File: config.mk
export PLATFORM = ihp-sg13g2
export DESIGN_NAME = clock_divider_bank
export DESIGN_NICKNAME = d
export VERILOG_FILES = /design/src/rtl/clock_divider_pkg.sv /design/src/rtl/clock_divider_ch.sv /design/src/rtl/clock_divider_bank.sv
export SDC_FILE = /design/constraint.sdc
export NUM_CORES = 1
export LEC_CHECK = 0
export ABC_AREA = 1
export ABC_CLOCK_PERIOD_IN_PS = 2100
export BUFFER_PORTS_ARGS = -buffer_cell sg13g2_buf_2
export CORE_ASPECT_RATIO = 1.1
export CORE_MARGIN = 24
export CORE_UTILIZATION = 55
export CTS_CLUSTER_DIAMETER = 40
export DETAILED_ROUTE_END_ITERATION = 6
export PLACE_DENSITY = 0.8
export SLEW_MARGIN = 20
export SYNTH_ARGS = -nofsm -noshare
export SYNTH_HDL_FRONTEND = slang
export SYNTH_HIERARCHICAL = 1
export SYNTH_SLANG_ARGS = --single-unit
File: constraint.sdc
create_clock -name clk_in -period 2.1 [get_ports clk_in]
set_input_delay 0.21 -clock clk_in [delete_from_list [all_inputs] [get_ports clk_in]]
set_output_delay 0.21 -clock clk_in [all_outputs]
set_load 0.05 [all_outputs]
File: src/rtl/clock_divider_pkg.sv
// Shared definitions for the clock divider bank: default sizes, the
// per-channel action encoding, and small helpers for index width and
// half-period sanitising.
package clock_divider_pkg;

  localparam int CNT_W_DEFAULT   = 16;
  localparam int DEFAULT_DIV_VAL = 5000;

  // What a channel does on the coming clock edge.
  typedef enum logic [1:0] {
    CH_HOLD  = 2'd0,  // disabled: keep cnt/clk_out, tick low
    CH_COUNT = 2'd1,  // running, not at terminal count
    CH_WRAP  = 2'd2,  // running, terminal count: toggle and restart
    CH_ALIGN = 2'd3   // realign strobe: zero everything, apply pending
  } ch_action_e;

  // Width of the channel-select field; never narrower than one bit.
  function automatic int ch_idx_w(input int n);
    if (n <= 2) begin
      return 1;
    end else begin
      return $clog2(n);
    end
  endfunction

  // A half-period of zero would never reach terminal count; treat it as 1.
  function automatic logic [31:0] hp_sanitize(input logic [31:0] v);
    if (v == 32'd0) begin
      return 32'd1;
    end else begin
      return v;
    end
  endfunction

endpackage

File: src/rtl/clock_divider_ch.sv
// One divider channel: half-period register, counter, deferred-load
// register with its pending flag, and registered clk_out/tick.
module clock_divider_ch
  import clock_divider_pkg::*;
#(
  parameter int CNT_W       = CNT_W_DEFAULT,
  parameter int DEFAULT_DIV = DEFAULT_DIV_VAL
) (
  input  logic             clk,
  input  logic             rst,
  input  logic             en,
  input  logic             sync,
  input  logic             ld,
  input  logic [CNT_W-1:0] ld_div,
  output logic             clk_out,
  output logic             tick,
  output logic [CNT_W-1:0] cnt,
  output logic             pend
);

  localparam logic [CNT_W-1:0] HP_RST = CNT_W'(hp_sanitize(32'(DEFAULT_DIV)));

  logic [CNT_W-1:0] hp_r;
  logic [CNT_W-1:0] nxt_r;
  logic [CNT_W-1:0] div_s;
  logic [CNT_W-1:0] hp_new_s;
  logic             term_s;
  ch_action_e       action_s;

  // Decode this cycle's action; sync wins over terminal count and loads.
  always_comb begin
    div_s    = CNT_W'(hp_sanitize(32'(ld_div)));
    // >= rather than == so a corrupted counter still wraps instead of running away
    term_s   = (cnt >= (hp_r - {{(CNT_W-1){1'b0}}, 1'b1}));
    action_s = CH_HOLD;
    if (sync) begin
      action_s = CH_ALIGN;
    end else if (!en) begin
      action_s = CH_HOLD;
    end else if (term_s) begin
      action_s = CH_WRAP;
    end else begin
      action_s = CH_COUNT;
    end
    // Half-period taking effect at a boundary: a same-cycle load beats a pending one.
    if (ld) begin
      hp_new_s = div_s;
    end else if (pend) begin
      hp_new_s = nxt_r;
    end else begin
      hp_new_s = hp_r;
    end
  end

  // Channel state update.
  always_ff @(posedge clk) begin
    if (rst) begin
      cnt     <= '0;
      clk_out <= 1'b0;
      tick    <= 1'b0;
      hp_r    <= HP_RST;
      nxt_r   <= HP_RST;
      pend    <= 1'b0;
    end else begin
      case (action_s)
        CH_ALIGN: begin
          cnt     <= '0;
          clk_out <= 1'b0;
          tick    <= 1'b0;
          hp_r    <= hp_new_s;
          pend    <= 1'b0;
        end
        CH_WRAP: begin
          cnt     <= '0;
          clk_out <= ~clk_out;
          tick    <= 1'b1;
          hp_r    <= hp_new_s;
          pend    <= 1'b0;
        end
        CH_COUNT: begin
          cnt  <= cnt + {{(CNT_W-1){1'b0}}, 1'b1};
          tick <= 1'b0;
          if (ld) begin
            nxt_r <= div_s;
            pend  <= 1'b1;
          end
        end
        CH_HOLD: begin
          tick <= 1'b0;
          // A load into a stopped channel takes effect at once and restarts the count.
          if (ld) begin
            hp_r <= div_s;
            cnt  <= '0;
          end
        end
        default: begin
          tick <= 1'b0;
        end
      endcase
    end
  end

endmodule

File: src/rtl/clock_divider_bank.sv
// NUM_CH independent 50%-duty clock dividers with a shared valid/ready
// load port. Optional feature macro: CLK_DIV_SYNC_EN adds the sync port,
// which realigns every channel in one cycle.
module clock_divider_bank
  import clock_divider_pkg::*;
#(
  parameter int NUM_CH      = 4,
  parameter int CNT_W       = CNT_W_DEFAULT,
  parameter int DEFAULT_DIV = DEFAULT_DIV_VAL
) (
  input  logic                            clk_in,
  input  logic                            rst,
  input  logic [NUM_CH-1:0]               en,
  input  logic                            ld_valid,
  input  logic [ch_idx_w(NUM_CH)-1:0]     ld_ch,
  input  logic [CNT_W-1:0]                ld_div,
  output logic                            ld_ready,
  output logic [NUM_CH-1:0]               clk_out,
  output logic [NUM_CH-1:0]               tick,
  output logic [NUM_CH*CNT_W-1:0]         count
`ifdef CLK_DIV_SYNC_EN
  ,
  input  logic                            sync
`endif
);

  logic [NUM_CH-1:0] pend_s;
  logic [NUM_CH-1:0] ld_hit_s;
  logic              sync_s;
  logic              accept_s;

`ifdef CLK_DIV_SYNC_EN
  assign sync_s = sync;
`else
  assign sync_s = 1'b0;
`endif

  // Ready follows the addressed channel's pending flag; out-of-range
  // channels always accept and the request is dropped.
  always_comb begin
    ld_ready = 1'b1;
    if (32'(ld_ch) < 32'(NUM_CH)) begin
      ld_ready = ~pend_s[ld_ch];
    end else begin
      ld_ready = 1'b1;
    end
  end

  assign accept_s = ld_valid & ld_ready;

  for (genvar i = 0; i < NUM_CH; i++) begin : g_ch
    assign ld_hit_s[i] = accept_s & (32'(ld_ch) == i);

    clock_divider_ch #(
      .CNT_W       (CNT_W),
      .DEFAULT_DIV (DEFAULT_DIV)
    ) u_ch (
      .clk     (clk_in),
      .rst     (rst),
      .en      (en[i]),
      .sync    (sync_s),
      .ld      (ld_hit_s[i]),
      .ld_div  (ld_div),
      .clk_out (clk_out[i]),
      .tick    (tick[i]),
      .cnt     (count[i*CNT_W +: CNT_W]),
      .pend    (pend_s[i])
    );
  end

endmodule

==> impl_metrics.env <==
export IMPL_synth_simple_gate_area_share=0.377
export IMPL_flow_area_growth_from_synthesis_pct=38.7
export IMPL_place_congestion=0.481
export IMPL_floorplan_initialDensity=0.563
export IMPL_h_tree_levels=3
export IMPL_total_of_warnings_raised_by_yosys=7
export IMPL_port_buffers=97
export IMPL_grtUsagemetal4=0.00322
export IMPL_synth_largest_area_cell="dfrbpq_1"
export IMPL_setup_worst_path_class="flip-flop to flip-flop"
export IMPL_yosysUniqueCellTypes=30
export IMPL_cts_made_buffers=51
export IMPL_synthesis_area_um2=23400
export IMPL_gr_usage_metal2=0.270
export IMPL_drt_iter0_markers=1092
export IMPL_drtPass1Iterations=5
export IMPL_crit_top_cell="nand2_2"
export IMPL_dieArea_um2=64700
export IMPL_critical_path_peak_fanout=6
export IMPL_die_height_um=264
export IMPL_worstSetupStartpointType="flip-flop"
export IMPL_whs_path_cells=3
export IMPL_smallest_setup_slack_after_layout_ps=-336
export IMPL_clock_path_buffers=3
export IMPL_fin_skew_ps=9.06
export IMPL_max_capacitance_violation_total=0
export IMPL_tapCellCount=0
export IMPL_die_width_um=245
export IMPL_post_place_ws_ps=-230
export IMPL_total_power_divided_by_cell_area_nw_per_um2=370
export IMPL_finalNetCount=2401
export IMPL_top_area_cell_type_share_of_the_netlist_area=0.427
export IMPL_clock_latency_ps=320
export IMPL_place_area_um2=26800
export IMPL_synth_cells_most_frequent="377 x nand2_1, 207 x inv_1, 204 x dfrbpq_1"
export IMPL_irDropWorstVdd_mv=11.2
export IMPL_worst_r2r_setup_slack_ps=-340
export IMPL_violations_in_the_final_reports="negative setup slack"
export IMPL_final_antenna_net_count=0
export IMPL_timing_final_hold_violations=0
export IMPL_postLayoutCoreUtil=0.781
export IMPL_run_status="finished with violations"
export IMPL_synth_area_top_cells="dfrbpq_1 43%, nand2_1 12%, nand3_1 6.6%, nor2_1 5.9%, a21oi_1 5.3%"
export IMPL_leading_register_cell_type_out_of_synthesis="dfrbpq_1"
export IMPL_timing_max_slew_rel_slack=0.780
export IMPL_critical_path_reg2reg_endpoint="g_ch[2].u_ch/hp_r[12]$_SDFFE_PP1P_"
export IMPL_timing_hold_worst_start="ld_div[6]"
export IMPL_synth_most_common_cell="nand2_1"
export IMPL_grt_usage=0.100
export IMPL_clock_tree_from_tritoncts="done"
export IMPL_fin_crit_sh=1.16
export IMPL_cp_arrival_ps=2620
export IMPL_worstMarginPinSlew_ps=553
export IMPL_grt_antenna_before_repair=0
export IMPL_grt_setup_unrepaired="true"
export IMPL_number_of_max_fanout_violations_in_the_final_report=0
export IMPL_worst_r2r_path_depth=22
export IMPL_timing_critical_path_cells="nor3_2, nand4_1, nor2_2, nand3_1, nor2_2, nand3_1, buf_2, o21ai_1, nand2_2, nor2_2, a21oi_2, nand2_2, nand2_2, nand2_2, nand3_1, nand2_2, nand2_2, nand2_2, buf_4, nor2b_1, nor2b_1, nand2_1"
export IMPL_clkSinkCount=204
export IMPL_yosys_area_share_xor_xnor=0.0205
export IMPL_groute_layer_metal3_usage=0.141
export IMPL_dp_hpwl_mm=36.3
export IMPL_grt_first_pass_wirelength_mm=78.6
export IMPL_rows=56
export IMPL_cp_data_required_time_ps=2290
export IMPL_placed_cells=2247
export IMPL_synth_compound_area_frac=0.0909
export IMPL_finalSetupViolations=190
export IMPL_grt_start_max_net_pins=9
export IMPL_max_freq_mhz=411
export IMPL_clk_pin_slew_ps=20
export IMPL_total_leakage_power_nw=865
export IMPL_fin_area_um2=32500
export IMPL_wl_mm=56.3
export IMPL_cells_after_synthesis=1808
export IMPL_via_count=13800
export IMPL_synth_ff_latch_count=204
export IMPL_drt_vias_per_instance=5.72
export IMPL_ys_seq_area_frac=0.427
export IMPL_critPathSlowestCell="dfrbpq_2"
export IMPL_synth_mux_area_frac=0
export IMPL_timing_final_max_slew_violations=0
export IMPL_synthesis_area_per_instance_um2=12.9
export IMPL_cts_root_buf="buf_8"
export IMPL_final_layout_size_suffix_gt1_frac=0.265
export IMPL_first_global_vias=12400
export IMPL_grt_ovfl_total=0
export IMPL_timing_rr_start="g_ch[2].u_ch/hp_r[1]$_SDFFE_PP0P_"
export IMPL_coreArea_um2=41600
export IMPL_timing_hold_worst_endpoint="g_ch[2].u_ch/nxt_r[6]$_SDFFE_PP0P_"
export IMPL_min_delay_path_class="primary input to flip-flop"
export IMPL_critPathLaunch="g_ch[2].u_ch/hp_r[1]$_SDFFE_PP0P_"
export IMPL_diodes=0
export IMPL_drc=0
export IMPL_synth_comb_area_leader="simple AND/OR/NAND/NOR gates"
export IMPL_design_portCount=98
export IMPL_critPathMaxStageDelay_ps=190
export IMPL_final_cell_count_no_fill=2412
export IMPL_detail_route_wl_per_cell_um=23.3
export IMPL_top_usage_layer="Metal2"
export IMPL_finalCriticalPeriod_ps=2440
export IMPL_cp_endpoint_kind="flip-flop"
## registers in the layout, indices dropped and copies added (netlist names)
register and cells:
g_ch.u_ch/cnt 64, g_ch.u_ch/hp_r 64, g_ch.u_ch/nxt_r 64, g_ch.u_ch/clk_out 4, g_ch.u_ch/pend 4, g_ch.u_ch/tick 4
## power breakdown
| part | internal (mW) | total, mW | switching (mW) |
|---|---|---|---|
| sequential | 5.29 | 5.33 | 0.0432 |
| combinational | 0.363 | 0.920 | 0.556 |
| clock | 4.14 | 5.75 | 1.61 |
| total | 9.79 | 12.0 | 2.21 |
## cell usage in the layout, fill, tap and decap left out, drive strengths merged
master / n
tielo: 12
nor3: 29
nand2b: 12
a21oi: 137
a22oi: 11
or2: 7
xnor2: 33
nor4: 25
nand2: 465
a21o: 1
o21ai: 83
tiehi: 204
nand4: 15
nand3b: 17
nor2: 204
buf: 444
dfrbpq: 204
nand3: 170
nor2b: 95
inv: 241
and2: 3
## layer usage
layer | routed length (um) | vias to the layer above
Metal1 | - | 6921
Metal2 | 30700 | 6169
Metal3 | 20900 | 716
Metal4 | 4610 | 2
Metal5 | 1 | -
## layout make-up
class                   count  area, um^2
inverters                 220        1260
tie cells                 216        1570
flip-flops and latches    204       10000
clock inverters            21         147
repair buffers            376        4420
clock buffers              68        2710
multi-input cells        1307       12400
fillers                  1642        9090
## how the worst max path moves through the flow
stage                                               to  slack, ps  depth (start not counted)
finish              g_ch[2].u_ch/hp_r[12]$_SDFFE_PP1P_       -340                         22
global route        g_ch[2].u_ch/hp_r[12]$_SDFFE_PP1P_       -490                         22
CTS                  g_ch[0].u_ch/hp_r[8]$_SDFFE_PP1P_        -50                         22
detailed placement   g_ch[0].u_ch/hp_r[8]$_SDFFE_PP1P_       -230                         21
global placement     g_ch[0].u_ch/hp_r[3]$_SDFFE_PP1P_       -140                         21
floorplan            g_ch[0].u_ch/hp_r[0]$_SDFFE_PP0P_         40                         21
## through the flow
stage	hold slack, ps	total power, mW	setup TNS, ps
floorplan	266	5.84	0
global placement	275	6.05	-1860
detailed placement	284	6.07	-5410
CTS	90.2	11.8	-481
global route	88.4	12.3	-54660
finish	114	12.0	-26270
## cells by family (layout without fill, tap and decap cells)
group / after synthesis / count (layout)
simple gates: 1042 / 1042
other cells: 5 / 216
compound gates: 232 / 232
buf+inv: 292 / 685
flops: 204 / 204
xor+xnor: 33 / 33
## timing repair
| action | CTS | global route |
|---|---|---|
| hold endpoints to repair | 0 | 0 |
| gates resized for setup | 78 | 296 |
| pin swaps | 10 | 75 |
| setup buffers | 30 | 62 |
| setup endpoints to repair | 141 | 201 |
| hold buffers | 0 | 0 |
## critical path, delay by kind of cell (launching register included)
| kind | cells | cell delay, ps |
|---|---|---|
| DFF | 1 | 190 |
| buffers and inverters | 2 | 250 |
| and+or+nand+nor | 18 | 1680 |
| AOI/OAI and AO/OA | 2 | 200 |
Note: power is estimated with default switching activity, not from simulation.
